## src/rtl/serial_frame_tx.sv

```systemverilog
// -----------------------------------------------------------------------------
// serial_frame_tx
// Sends one byte as a two-wire serial frame on sda/sck. The frame is a start
// marker (1), eight data bits MSB first, an optional even-parity bit and a stop
// marker (0). sck is derived from clk with a phase counter, so the whole block
// lives in the clk domain.
//
// Optional feature macro: SERIAL_TX_PARITY_EN
//   defined   -> even-parity bit inserted between the LSB and the stop marker
//   undefined -> no parity state or parity logic at all
//
// Parameters
//   CLK_DIV : sck half-period in clk cycles (>= 1); one bit lasts 2*CLK_DIV
// Ports
//   clk   in  system clock, rising edge
//   rst   in  asynchronous active-high reset
//   start in  frame request, accepted only when idle or in the DONE cycle
//   data  in  byte to send, latched on acceptance
//   busy  out high while a frame is on the wire
//   done  out one-cycle pulse right after a frame completes
//   sda   out serial data, changes only at phase 0 while sck is low
//   sck   out serial clock, rises mid-bit
// -----------------------------------------------------------------------------
module serial_frame_tx #(
  parameter int unsigned CLK_DIV = 12
) (
  input  logic       clk,
  input  logic       rst,
  input  logic       start,
  input  logic [7:0] data,
  output logic       busy,
  output logic       done,
  output logic       sda,
  output logic       sck
);

  localparam int unsigned DATA_W = 8;
  localparam int unsigned CNT_W  = 3;
  localparam int unsigned PH_W   = (CLK_DIV == 0) ? 1 : $clog2(2 * CLK_DIV);
  localparam logic [PH_W-1:0] PH_MAX  = PH_W'(2 * CLK_DIV - 1);
  localparam logic [PH_W-1:0] PH_HIGH = PH_W'(CLK_DIV);

  // Reject a zero divider at elaboration time.
  if (CLK_DIV == 0) begin : g_clk_div_check
    $error("serial_frame_tx: CLK_DIV must be at least 1");
  end

  typedef enum logic [2:0] {
    S_IDLE,
    S_START,
    S_DATA,
`ifdef SERIAL_TX_PARITY_EN
    S_PARITY,
`endif
    S_STOP,
    S_DONE
  } state_t;

  state_t              r_state;
  state_t              w_state_nxt;
  logic [PH_W-1:0]     r_phase;
  logic [PH_W-1:0]     w_phase_nxt;
  logic [CNT_W-1:0]    r_bit_cnt;
  logic [CNT_W-1:0]    w_bit_cnt_nxt;
  logic [DATA_W-1:0]   r_shift;
  logic [DATA_W-1:0]   w_shift_nxt;
`ifdef SERIAL_TX_PARITY_EN
  logic                r_parity;
  logic                w_parity_nxt;
`endif
  logic                r_busy;
  logic                r_done;
  logic                r_sda;
  logic                r_sck;
  logic                w_busy_nxt;
  logic                w_done_nxt;
  logic                w_sda_nxt;
  logic                w_sck_nxt;
  logic                w_bit_end;

  assign w_bit_end = (r_phase == PH_MAX);

  // State, counters and registered outputs.
  always_ff @(posedge clk or posedge rst) begin
    if (rst) begin
      r_state   <= S_IDLE;
      r_phase   <= '0;
      r_bit_cnt <= '0;
      r_shift   <= '0;
`ifdef SERIAL_TX_PARITY_EN
      r_parity  <= 1'b0;
`endif
      r_busy    <= 1'b0;
      r_done    <= 1'b0;
      r_sda     <= 1'b0;
      r_sck     <= 1'b0;
    end else begin
      r_state   <= w_state_nxt;
      r_phase   <= w_phase_nxt;
      r_bit_cnt <= w_bit_cnt_nxt;
      r_shift   <= w_shift_nxt;
`ifdef SERIAL_TX_PARITY_EN
      r_parity  <= w_parity_nxt;
`endif
      r_busy    <= w_busy_nxt;
      r_done    <= w_done_nxt;
      r_sda     <= w_sda_nxt;
      r_sck     <= w_sck_nxt;
    end
  end

  // Next-state logic; outputs are decoded from the next state so that they
  // land in their registers on the same edge as the state they describe.
  always_comb begin
    w_state_nxt   = r_state;
    w_phase_nxt   = w_bit_end ? '0 : r_phase + PH_W'(1);
    w_bit_cnt_nxt = r_bit_cnt;
    w_shift_nxt   = r_shift;
`ifdef SERIAL_TX_PARITY_EN
    w_parity_nxt  = r_parity;
`endif
    w_busy_nxt    = 1'b0;
    w_done_nxt    = 1'b0;
    w_sda_nxt     = 1'b0;
    w_sck_nxt     = 1'b0;

    case (r_state)
      // DONE behaves like IDLE for acceptance, giving back-to-back frames.
      S_IDLE, S_DONE: begin
        w_phase_nxt = '0;
        if (start) begin
          w_state_nxt   = S_START;
          w_shift_nxt   = data;
          w_bit_cnt_nxt = CNT_W'(DATA_W - 1);
`ifdef SERIAL_TX_PARITY_EN
          w_parity_nxt  = ^data;
`endif
        end else begin
          w_state_nxt = S_IDLE;
        end
      end
      S_START: begin
        if (w_bit_end) w_state_nxt = S_DATA;
      end
      S_DATA: begin
        if (w_bit_end) begin
          if (r_bit_cnt == '0) begin
`ifdef SERIAL_TX_PARITY_EN
            w_state_nxt = S_PARITY;
`else
            w_state_nxt = S_STOP;
`endif
          end else begin
            w_bit_cnt_nxt = r_bit_cnt - CNT_W'(1);
            w_shift_nxt   = {r_shift[DATA_W-2:0], 1'b0};
          end
        end
      end
`ifdef SERIAL_TX_PARITY_EN
      S_PARITY: begin
        if (w_bit_end) w_state_nxt = S_STOP;
      end
`endif
      S_STOP: begin
        if (w_bit_end) w_state_nxt = S_DONE;
      end
      default: begin
        w_state_nxt = S_IDLE;
        w_phase_nxt = '0;
      end
    endcase

    // Output decode from the upcoming state.
    case (w_state_nxt)
      S_START: begin
        w_busy_nxt = 1'b1;
        w_sda_nxt  = 1'b1;
      end
      S_DATA: begin
        w_busy_nxt = 1'b1;
        w_sda_nxt  = w_shift_nxt[DATA_W-1];
      end
`ifdef SERIAL_TX_PARITY_EN
      S_PARITY: begin
        w_busy_nxt = 1'b1;
        w_sda_nxt  = w_parity_nxt;
      end
`endif
      S_STOP: begin
        w_busy_nxt = 1'b1;
        w_sda_nxt  = 1'b0;
      end
      S_DONE: begin
        w_done_nxt = 1'b1;
      end
      default: begin
        w_busy_nxt = 1'b0;
      end
    endcase

    // sck is low for the first half of each bit and high for the second.
    w_sck_nxt = w_busy_nxt && (w_phase_nxt >= PH_HIGH);
  end

  assign busy = r_busy;
  assign done = r_done;
  assign sda  = r_sda;
  assign sck  = r_sck;

endmodule

```

## config.mk

```make
export PLATFORM = ihp-sg13g2
export DESIGN_NAME = serial_frame_tx
export DESIGN_NICKNAME = d
export VERILOG_FILES = /design/src/rtl/serial_frame_tx.sv
export SDC_FILE = /design/constraint.sdc
export NUM_CORES = 1
export LEC_CHECK = 0
export ABC_AREA = 1
export BUFFER_PORTS_ARGS = -buffer_cell sg13g2_buf_4
export CAP_MARGIN = 25
export CORE_UTILIZATION = 23
export CTS_CLUSTER_DIAMETER = 120
export DETAILED_ROUTE_END_ITERATION = 6
export MAX_ROUTING_LAYER = Metal4
export SETUP_SLACK_MARGIN = 0.1
export SLEW_MARGIN = 0
export SYNTH_ARGS = -nofsm -noshare
export SYNTH_HDL_FRONTEND = slang
export SYNTH_SLANG_ARGS = --single-unit
```

## constraint.sdc

```tcl
create_clock -name clk -period 1 [get_ports clk]
set_clock_uncertainty 0.15 [all_clocks]
set_input_delay 0.2 -clock clk [delete_from_list [all_inputs] [get_ports clk]]
set_output_delay 0.2 -clock clk [all_outputs]
set_load 0.02 [all_outputs]
```

==> results of run 1 <==
final timing paths:
kind	endpoint	cells after the start	start
worst max-delay path	r_bit_cnt[2]	7	r_phase[1]
worst min-delay path	r_shift[0]	3	data[0]
worst max register to register	r_bit_cnt[2]	7	r_phase[1]
worst min register to register	r_bit_cnt[2]	2	r_bit_cnt[2]
max in group asynchronous	r_bit_cnt[2]	3	rst
min in group asynchronous	r_state[0]	2	rst
per-layer routing:
metal / part of all wire (%) / vias up / GRT usage [%]
Metal5: 0 / - / -
Metal4: 1.7 / 0 / 0.0611
Metal3: 36 / 13 / 4.78
Metal2: 62 / 419 / 9.14
Metal1: - / 563 / -
stage by stage:
| stage | area (um2) | setup WS, ps | hold WS [ps] | util, % | TNS [ps] |
|---|---|---|---|---|---|
| 4_1_cts | 2660 | -102 | 36.3 | 34.3 | -860 |
| 2_1_floorplan | 1880 | -83.7 | 108 | - | -445 |
| 6_report | 2860 | -123 | 36.0 | 36.9 | -1270 |
| 3_5_place_dp | 2340 | -118 | 137 | 30.1 | -878 |
| 3_3_place_gp | 2340 | -82.1 | 130 | 30.1 | -602 |
| 5_1_grt | 2860 | -192 | 28.6 | 36.9 | -2540 |
cell usage after synthesis (2+ instances only):
master / number / share of area [%]
nor3_1: 6 / 2.9
a21oi_1: 4 / 1.9
inv_1: 14 / 4.1
nand2_1: 37 / 14
nand3_1: 10 / 4.9
nand2b_1: 3 / 1.5
inv_4: 2 / 1.2
dfrbpq_1: 22 / 58
nor2b_1: 2 / 0.97
nand3b_1: 2 / 1.4
nor2_1: 6 / 2.3
o21ai_1: 5 / 2.4
kinds of logic after synthesis:
| kind of cell | after synthesis |
|---|---|
| AOI/OAI and AO/OA | 11 |
| buffers and inverters | 17 |
| DFF | 22 |
| and+or+nand+nor | 70 |
cell usage in the layout (no fill, tap or decap), types with 2 or more instances in the layout:
| cell type | instances |
|---|---|
| nor2_2 | 3 |
| dfrbpq_2 | 6 |
| nand2_1 | 18 |
| nand2_2 | 20 |
| buf_2 | 10 |
| nor2_1 | 4 |
| nor3_2 | 6 |
| nand2b_1 | 2 |
| inv_1 | 11 |
| inv_2 | 4 |
| buf_4 | 18 |
| inv_4 | 4 |
| buf_8 | 4 |
| nand3b_1 | 2 |
| a21oi_2 | 3 |
| nand3_1 | 10 |
| dfrbpq_1 | 16 |
| buf_1 | 46 |
| o21ai_1 | 5 |
cell type report:
cell class,instances,share of cell area (%)
clock buffer,6,2.79
clock inverter,2,0.380
inverter,17,4.24
multi-input combinational,81,28.6
sequential,22,38.0
timing repair buffer,73,26.0
where the power goes:
group	internal (mW)	total, mW	switching [mW]
clock network	0.202	0.400	0.198
logic	0.0227	0.0394	0.0166
registers	1.13	1.13	0.00157
worst register-to-register path, stage delays in order (launching register included):
cell	delay, ps
dfrbpq_2	200
nand3_1	110
nor2_2	90
nand3_1	130
nand2_2	100
inv_4	60
o21ai_1	110
nand2_1	60
state kept, by name, summed over array words and instances, names as in the netlist:
name	flops
sck	1
sda	1
r_phase	5
r_shift	8
r_state	2
busy	1
done	1
r_bit_cnt	3
what timing repair did:
item / 4_1_cts / 5_1_grt
pin swaps: 10 / 9
resized for setup: 29 / 27
setup buffers: 13 / 11
setup endpoints to repair: 23 / 23
==> results list, run 1 <==
* Average wire length per cell after detail routing: 18.5 um
- Critical-path maximum fanout: 7
* Initial antenna violation count: 0
* Gr ovfl total: 0
- Layout Cells excl Fill: ~200
- Setup slack, reg-to-reg: -120 ps
* Worst max-slew margin expressed relative to the limit: roughly nine tenths
- Total leakage power: around 320 nW
- Final number of setup-violating endpoints: 18
- Hold repair after CTS inserted 0 buffers.
- Critical Path Most Common Cell: nand3_1
* Pins over their fanout limit: 0
- Period Utilization, post-route: 112%
- The detailed router put a total of between 2 and 2.5 mm of wire on Metal2.
- The first detailed-routing pass ran for 3 iterations.
* Overall Power: around 1.6 mW
* All-Layer GR Usage: 4.67%
* Number of max-slew violations in the final report: 0
- Kind of cell adding the most delay to the critical path: simple AND/OR/NAND/NOR gates
- The filler cells instantiated in the layout total 517.
* Global placer's final weighted congestion: between 0.5 and 0.6
* Slowest stage delay, CP: 200 ps
- Min-delay worst type: primary input to register
- The run finished, with violations left.
- Netlist Area Pre-Place: approximately 1900 um2
- The number of global-route vias before repair came to slightly above 1000.
* Fraction of layout instances using a drive strength above 1: between 40 and 50%
- Commonest register cell after synthesis: dfrbpq_1
- The cell count after synthesis came out at 120.
- Required @ worst endpoint: just over 900 ps
* Multiplexer fraction of the synthesized cell area: 0%
* Largest vdd supply drop: ~0.0065 V
- Wire segments on Metal3 add up to about 1.4 mm in the final route.
* Count of inserted antenna diode cells: 0
- For this design the ratio of total power to cell area is about 550 nW/um2.
- The root buffer cell chosen for the clock tree is buf_4.
* Area of the die: around 16000 um2
- In the final layout, the multi-input gates occupy 818 um2.
* Insertion delay to the later sink of the worst-skew pair: approximately 190 ps
- # H-tree levels: 2
* Final Hold Violating Endpoints: 0
- Kind of capture point of the worst setup path: register
* Global-route wire length before repair: between 5 and 6 mm
* Maximum buffer depth of the clock tree: 2
- Post-synthesis compound-gate area fraction: around 5.6%
- Setup WS post-layout: -123 ps
- Area of all sequential standard cells: between 1000 and 1500 um2
- The worst setup path is of the register to register kind.
- Placeable Area: between 7000 and 8000 um2
- I/O Pins: 15
- Count of synthesis-stage warnings from yosys: 1
- Relative to the synthesized area, the layout overhead comes to 53.7%.
- Die Span X: 125 um
- Count of state elements after synthesis: 22
- Setup repair after global routing missed its margin: true
- Synth unique cells: 19
* Slew at the pin with the worst max-slew slack: 221 ps
- Detailed-route wire length: about 3.7 mm
* Xor and xnor area share after synthesis: 0%
- Std-Cell Rows: 23
- Sum of buffers and inverters on the critical path: 1
* Cell at the slowest stage of the critical path: dfrbpq_2
* Detail Route Antenna Nets: 0
- The worst setup path is launched from a register.
* DP Cell Count: 169
- Of the total synthesized cell area, the portion taken by AND, OR, NAND and NOR gates is slightly above 30%.
- The share of the Yosys chip area taken by registers is a little under 60%.
- After detailed routing, the Metal4 layer carries between 60 and 70 um of wire.
- The routed design could run at a clock period as short as 1120 ps.
* Number of clock sinks seen by CTS: 22
- STA puts the critical path data arrival time at between 1000 and 1500 ps.
- The count of buffers added on input and output ports is 14.
- Routed via count divided by cell count: between 4 and 5
- Across the placement rows, the number of tap cells is 0.
- TritonCTS buffer count: 5
- Max-cap violations in this run came to 0.
* Syn_nets: 131
- Cells traversed along the worst timing path: nand3_1 -> nor2_2 -> nand3_1 -> nand2_2 -> inv_4 -> o21ai_1 -> nand2_1
- After clock tree synthesis, the clock-pin slew on the worst setup and hold paths is roughly 50 ps.
- Total number of vias: around 1000
* Die height: between 100 and 150 um
* HPWL after detailed placement: about 2.5 mm
* Failing checks: negative setup slack
- TritonCTS built the clock tree.
* Initial Utilization: 24.0%
- Each instance of the synthesized netlist takes up on average about 16 um2.
- Maximum operating frequency: just under 0.9 GHz
- Entering global routing, the biggest net connects 9 pins.
- Post-route DRC violation count: 0
- Number of DRC violations after detailed-routing iteration 0: 33
* Final layout net count: approximately 210
- After synthesis, the largest family of logic cells by area is simple AND/OR/NAND/NOR gates.
(Power assumes the default switching activity.)
==> run 2, diff against run 1 <==
--- a/config.mk
+++ b/config.mk
@@ -7,11 +7,12 @@
 export LEC_CHECK = 0
 export ABC_AREA = 1
 export BUFFER_PORTS_ARGS = -buffer_cell sg13g2_buf_4
-export CAP_MARGIN = 25
+export CAP_MARGIN = 20
 export CORE_UTILIZATION = 23
 export CTS_CLUSTER_DIAMETER = 120
 export DETAILED_ROUTE_END_ITERATION = 6
 export MAX_ROUTING_LAYER = Metal4
+export RECOVER_POWER = 50
 export SETUP_SLACK_MARGIN = 0.1
 export SLEW_MARGIN = 0
 export SYNTH_ARGS = -nofsm -noshare
==> run 2 against run 1 <==
Against the previous run: the run still ends with negative setup slack unresolved; clock-buffer cell count unchanged; clock power is essentially flat; combinational power down 3%; die area stayed put; sequential power about the same; global-route usage did not move; first-iteration DRC count stayed put; sequential share of layout area is essentially flat; design area down 0.13%; cell count stayed put; critical path depth unchanged; worst setup slack is essentially flat; critical path type unchanged; largest cell class unchanged.
==> results list, run 2 (same netlist as run 1, synthesis figures left out) <==
- Type of origin of the critical path: register
* Fraction of layout instances using a drive strength above 1: 38.8% (-1.5 points)
* # H-tree levels: 2 (unchanged)
- The reg-to-reg setup timing slack came to -120 ps (about the same).
* Largest registers in the final layout: r_shift: 8 flops, r_phase: 5 flops, r_bit_cnt: 3 flops
* Final layout net count: 211 (unchanged)
- The deepest clock path buffer count came to 2 (unchanged).
- Pins over their fanout limit: 0 (unchanged)
* Min-delay worst type: primary input to register
* Global-route wire length before repair: 5.82 mm (unchanged)
- Number of DRC violations after detailed-routing iteration 0: 33 (unchanged)
* Total number of vias: 990 (-0.50%)
* Gr ovfl total: 0 (unchanged)
- The wire length reported by the detailed router came to 3.73 mm (+0.16%).
- Std-Cell Rows: 23 (unchanged)
- Port bufs: 14 (unchanged)
- Clock slew at reported path FFs: 50 ps (about the same)
- Largest net degree at the start of global routing: 9 (unchanged)
- Fin Setup TNS: -1280 ps (-5.03 ps)
* Hold Crit Start: data[0]
- Kind of capture point of the worst setup path: register
- The starting density of the core is 24.0% (unchanged).
* Power density over the cells: 548 nW/um2 (about the same)
- Number of clock sinks seen by CTS: 22 (unchanged)
* GRT Max-Usage Layer: Metal2
- R2R depth: 7 (unchanged)
* Most common cell after layout, fill and taps aside: buf_1
- The height of the chip is 125 um (unchanged).
- The max-cap check violation count came to 0 (unchanged).
* Die Span X: 125 um (unchanged)
- Well tap count: 0 (unchanged)
* Initial antenna violation count: 0 (unchanged)
* Slew at the pin with the worst max-slew slack: 229 ps (+8.52 ps)
- Setup repair after global routing missed its margin: true
* Critical path arrival: 1040 ps (about the same)
* Post-route DRC violation count: 0 (unchanged)
- r_shift holds more flip-flops than any other register.
* HPWL after detailed placement: 2.51 mm (unchanged)
* All-Layer GR Usage: 4.67% (unchanged)
- The routing usage on Metal2 came to 9.14% (unchanged).
- Routed via count divided by cell count: 4.93 (-0.50%)
- Final critical delay including setup and external delays: 1120 ps (-0.167 ps)
* Area of the die: 15600 um2 (unchanged)
- Placeable Area: 7760 um2 (unchanged)
* Depth of the worst hold-timing path: 3 (unchanged)
* TritonCTS buffer count: 5 (unchanged)
- Global placer's final weighted congestion: 0.562 (unchanged)
- CTS Hold Bufs: 0 (unchanged)
- Category of the most critical setup path: register to register
- Critical-path maximum fanout: 7 (unchanged)
- The startpoint identified for the worst register-to-register timing path is r_phase[1].
- Count of inserted antenna diode cells: 0 (unchanged)
- The remaining antenna violation count came to 0 (unchanged).
* Commonest cells after routing, fill and taps aside: buf_1 (47), nand2_2 (20), nand2_1 (18)
* Required @ worst endpoint: 920 ps (about the same)
- The final setup violation count came to 18 (unchanged).
- The setup slack of the critical path after layout is -123 ps (+0.167 ps).
- Worst max-slew margin expressed relative to the limit: 90.9% (-0.34 points)
- The worst register-to-register path ends at r_bit_cnt[2].
* Maximum operating frequency: 0.890 GHz (about the same)
- The max-slew violation count is 0 (unchanged).
* I/O Pins: 15 (unchanged)
- Largest vdd supply drop: 0.00648 V (about the same)
* TritonCTS clock tree: done
* Failing checks: negative setup slack
- The global-route Metal4 utilization was 0.0611% (unchanged).
* CTS Root Buffer Type: buf_4
- Final Hold Violating Endpoints: 0 (unchanged)
- Number of flip-flops under the largest register name: 8 (unchanged)
* Run status: finished with violations
* Pre-CTS setup slack: -118 ps (unchanged)
- Total leakage power: 322 nW (about the same)
- Average wire length per cell after detail routing: 18.6 um (+0.16%)
- Area growth, synth to finish: 53.6%
- The Metal3 track demand over resource is 4.78% (unchanged).
- The detailed-routing iteration count for the pre-antenna-repair pass is 3 (unchanged).
* Insertion delay to the later sink of the worst-skew pair: 190 ps (about the same)
- The post-route fraction of the period consumed by the critical path was 112% (about the same).
* Via count of the first global-routing pass: 1011 (unchanged)
- For hold timing, the worst endpoint is r_shift[0].
==> run 2: changes by cell type in the layout (fill, tap and decap cells not counted) <==
| cell | delta |
|---|---|
| buf_1 | +1 |
| buf_2 | -1 |
| buf_4 | -1 |
| dlygate4sd2_1 | +1 |
| inv_1 | +1 |
| inv_2 | -1 |
==> run 2: layout make-up <==
class	instances	area (um2)
clock buffers	6	79.8
clock inverters	2	10.9
fillers	517	4900
inverters	17	120
multi-input cells	81	818
flip-flops and latches	22	1090
repair buffers	73	744
==> run 2: metal layers <==
layer   routed length (um)  share of wire [%]
Metal2                2310                 62
Metal3                1350                 36
Metal4                  65                1.7
Metal5                   0                  0
==> run 2: how the worst max path moves through the flow <==
stage	from	to	slack, ps	depth (start not counted)
after detailed placement	r_phase[1]	r_bit_cnt[2]	-120	7
after global placement	r_phase[1]	r_bit_cnt[2]	-80	7
after CTS	r_phase[0]	r_bit_cnt[2]	-100	7
after floorplan	done	r_bit_cnt[2]	-80	7
final	r_phase[1]	r_bit_cnt[2]	-120	7
after global routing	r_phase[1]	sda	-190	9
==> run 2: worst max-delay path, cell delays in order (launching register included) <==
cell and delay [ps]:
dfrbpq_2 200, nand3_1 110, nor2_2 90, nand3_1 130, nand2_2 100, inv_4 60, o21ai_1 110, nand2_1 60
==> run 2: timing repair <==
action                     CTS  global route
pin swaps                   10             9
resized for setup           29            27
setup endpoints to repair   23            23
setup buffers               13            11
==> run 2: power breakdown <==
group	internal [mW]	switching (mW)	total, mW
registers	1.13	0.00157	1.13
logic	0.0218	0.0163	0.0381
clock network	0.202	0.197	0.399
==> run 2: through the flow <==
stage | power (mW) | hold slack [ps] | cell area, um2 | instances | util (%)
after floorplan | 1.15 | 108 | 1880 | 120 | -
final | 1.57 | 36.5 | 2860 | 201 | 36.9
after global routing | 1.61 | 28.6 | 2860 | 201 | 36.9
after CTS | 1.58 | 36.3 | 2660 | 190 | 34.3
after global placement | 1.18 | 130 | 2340 | 169 | 30.1
after detailed placement | 1.18 | 137 | 2340 | 169 | 30.1
==> run 3, diff against run 2 <==
--- a/config.mk
+++ b/config.mk
@@ -12,8 +12,7 @@
 export CTS_CLUSTER_DIAMETER = 120
 export DETAILED_ROUTE_END_ITERATION = 6
 export MAX_ROUTING_LAYER = Metal4
-export RECOVER_POWER = 50
-export SETUP_SLACK_MARGIN = 0.1
+export SETUP_SLACK_MARGIN = 0.3
 export SLEW_MARGIN = 0
 export SYNTH_ARGS = -nofsm -noshare
 export SYNTH_HDL_FRONTEND = slang
==> run 3 against run 2 <==
Against the previous run: the run still ends with negative setup slack unresolved; worst hold slack better by 11 ps; critical path type unchanged; sequential share of layout area is 0.99 points higher; non-clock buffer count is 16 lower; critical endpoint is now r_shift[4]; largest cell class unchanged; worst setup slack improved by 33 ps; highest routed layer unchanged.
==> results list, run 3 (same netlist as run 1, synthesis figures left out) <==
- The run finished, with violations left.
* Failing checks: negative setup slack
* Layout Cells excl Fill: 185 (-8.0%)
- The horizontal die dimension was 125 um (unchanged).
- The critical path arrival came to 1010 ps (-30 ps).
- The pre-CTS worst setup slack came to -94.2 ps (+23.9 ps).
* Fin Setup TNS: -850 ps (+429 ps)
- Category of the most critical setup path: register to register
- The maximum vdd drop came to 0.00671 V (+3.5%).
- The number of antenna violations at the first check in global routing came to 0 (unchanged).
- The HPWL after detailed placement is 2.56 mm (+1.8%).
- Via count of the first global-routing pass: 1004 (-0.69%)
- Maximum buffer depth of the clock tree: 2 (unchanged)
- STA classifies the critical path endpoint as a register.
- Largest registers in the final layout: r_shift: 8 flops, r_phase: 5 flops, r_bit_cnt: 3 flops
- Total number of vias: 960 (-3.0%)
- The worst setup path is launched from a register.
- Post-route DRC violation count: 0 (unchanged)
* Count of inserted antenna diode cells: 0 (unchanged)
* Final number of setup-violating endpoints: 15 (-3)
- The starting density of the core came to 24.0% (unchanged).
* Number of flip-flops under the largest register name: 8 (unchanged)
* Commonest cells after routing, fill and taps aside: buf_1 (28), nand2_1 (19), nand2_2 (19)
- The fill cell total of the finished layout was 508 (-1.7%).
* Finished Core Util: 36.0% (-0.82 points)
* Number of max-slew violations in the final report: 0 (unchanged)
- Critical-path maximum fanout: 6 (-1)
- Setup repair after global routing could not meet its margin everywhere.
- Final layout net count: 195 (-7.6%)
- Period Utilization, post-route: 109% (-3.3 points)
- The number of sinks handled by clock tree synthesis came to 22 (unchanged).
- Placeable Area: 7760 um2 (unchanged)
- The height of the chip came to 125 um (unchanged).
- The data required time of the critical path is 920 ps (about the same).
- Global-route wire length before repair: 5.63 mm (-3.3%)
* CTS Hold Bufs: 0 (unchanged)
* Gr ovfl total: 0 (unchanged)
- I/O Pins: 15 (unchanged)
- Min-delay worst type: primary input to register
- Global placer's final weighted congestion: 0.558 (-0.64%)
- All-Layer GR Usage: 4.62% (-0.055 points)
- Clock slew at reported path FFs: 40 ps (about the same)
- The maximum achievable frequency was 0.917 GHz (+3.0%).
* CTS Root Buffer Type: buf_4
- Max cap viols: 0 (unchanged)
- Detail Route Antenna Nets: 0 (unchanged)
- Total leakage power: 328 nW (+2.0%)
- The number of clock buffers inserted by TritonCTS is 5 (unchanged).
- # H-tree levels: 2 (unchanged)
- Fraction of layout instances using a drive strength above 1: 45.9% (+7.1 points)
* Largest net degree at the start of global routing: 9 (unchanged)
- Setup WS post-layout: -90.0 ps (+33.0 ps)
- The transition time at the pin with the least slew margin is 144 ps (-85.3 ps).
- Worst max-slew margin expressed relative to the limit: 94.3% (+3.4 points)
- The number of instances in the placed design was 168 (-0.59%).
* Area growth, synth to finish: 50.1%
* Std-Cell Rows: 23 (unchanged)
- Insertion delay to the later sink of the worst-skew pair: 190 ps (about the same)
- Ranked by flip-flop count, first place goes to r_shift.
- The detailed-routing iteration count for the pre-antenna-repair pass was 4 (+1).
- Port bufs: 14 (unchanged)
* Pins over their fanout limit: 0 (unchanged)
- TritonCTS built the clock tree.
* Final critical delay including setup and external delays: 1090 ps (-33.0 ps)
- The violation count after the first detailed-route iteration was 28 (-15%).
- Well tap count: 0 (unchanged)
- The detail-routed via count per cell is 5.19 (+5.4%).
* Power density over the cells: 562 nW/um2 (+2.4%)
* Average wire length per cell after detail routing: 18.8 um (+1.2%)
- The area of the die was 15600 um2 (unchanged).
- Final Hold Violating Endpoints: 0 (unchanged)
- Most common cell after layout, fill and taps aside: buf_1
- Detailed-route wire length: 3.48 mm (-6.8%)
## run 3: cell count changes in the layout (fill, tap and decap cells not counted), sizes merged
cell         before  now
dlygate4sd2       1    0
buf              78   63
## run 3: layer usage
metal | vias up | track usage [%] | routed length (um) | part of all wire (%)
Metal5 | - | - | 0 | 0
Metal4 | 0 | 0 | 75 | 2.2
Metal3 | 16 | 4.67 | 1320 | 38
Metal2 | 416 | 9.17 | 2080 | 60
Metal1 | 528 | - | - | -
## run 3: area by class of cell
class	instances	area (um2)	share of cell area, %
sequential	22	1090	39.0
multi-input combinational	81	818	29.2
timing repair buffer	57	660	23.6
inverter	17	136	4.86
clock buffer	6	79.8	2.85
clock inverter	2	10.9	0.389
## run 3: repair_timing
action	4_1_cts	5_1_grt
endpoints found under the setup margin	26	26
pin swaps	10	7
setup buffers	8	1
gates resized for setup	42	18
## run 3: path summary, 6_finish.rpt
| kind | slack (ps) | depth (start not counted) | to | startpoint |
|---|---|---|---|---|
| setup / recovery | -90 | 8 | r_shift[4] | r_state[0] |
| hold reg to reg | 140 | 2 | r_bit_cnt[2] | r_bit_cnt[2] |
| hold / removal | 50 | 3 | r_shift[0] | data[0] |
| min in group asynchronous | 60 | 2 | r_shift[0] | rst |
| setup reg to reg | -90 | 8 | r_shift[4] | r_state[0] |
| max in group asynchronous | 440 | 3 | r_phase[0] | rst |
## run 3: per-stage QoR
stage	power [mW]	hold slack, ps	area, um2
CTS	1.58	41.8	2710
detailed placement	1.18	129	2350
global placement	1.18	134	2350
finish	1.57	47.6	2800
global route	1.62	36.3	2800
floorplan	1.15	96.4	1890
## run 3: power by group
part           internal, mW  total, mW  switching, mW
logic                0.0238     0.0413         0.0174
registers              1.13       1.13        0.00161
clock network         0.201      0.397          0.196
total                  1.36       1.57          0.215
## run 3: critical path: stages, from the launching register on
cell and delay [ps]:
dfrbpq_2 200, inv_4 30, nand3b_1 110, inv_2 50
nand3_1 140, buf_2 120, inv_4 50, nand2_1 60
nand3_1 50
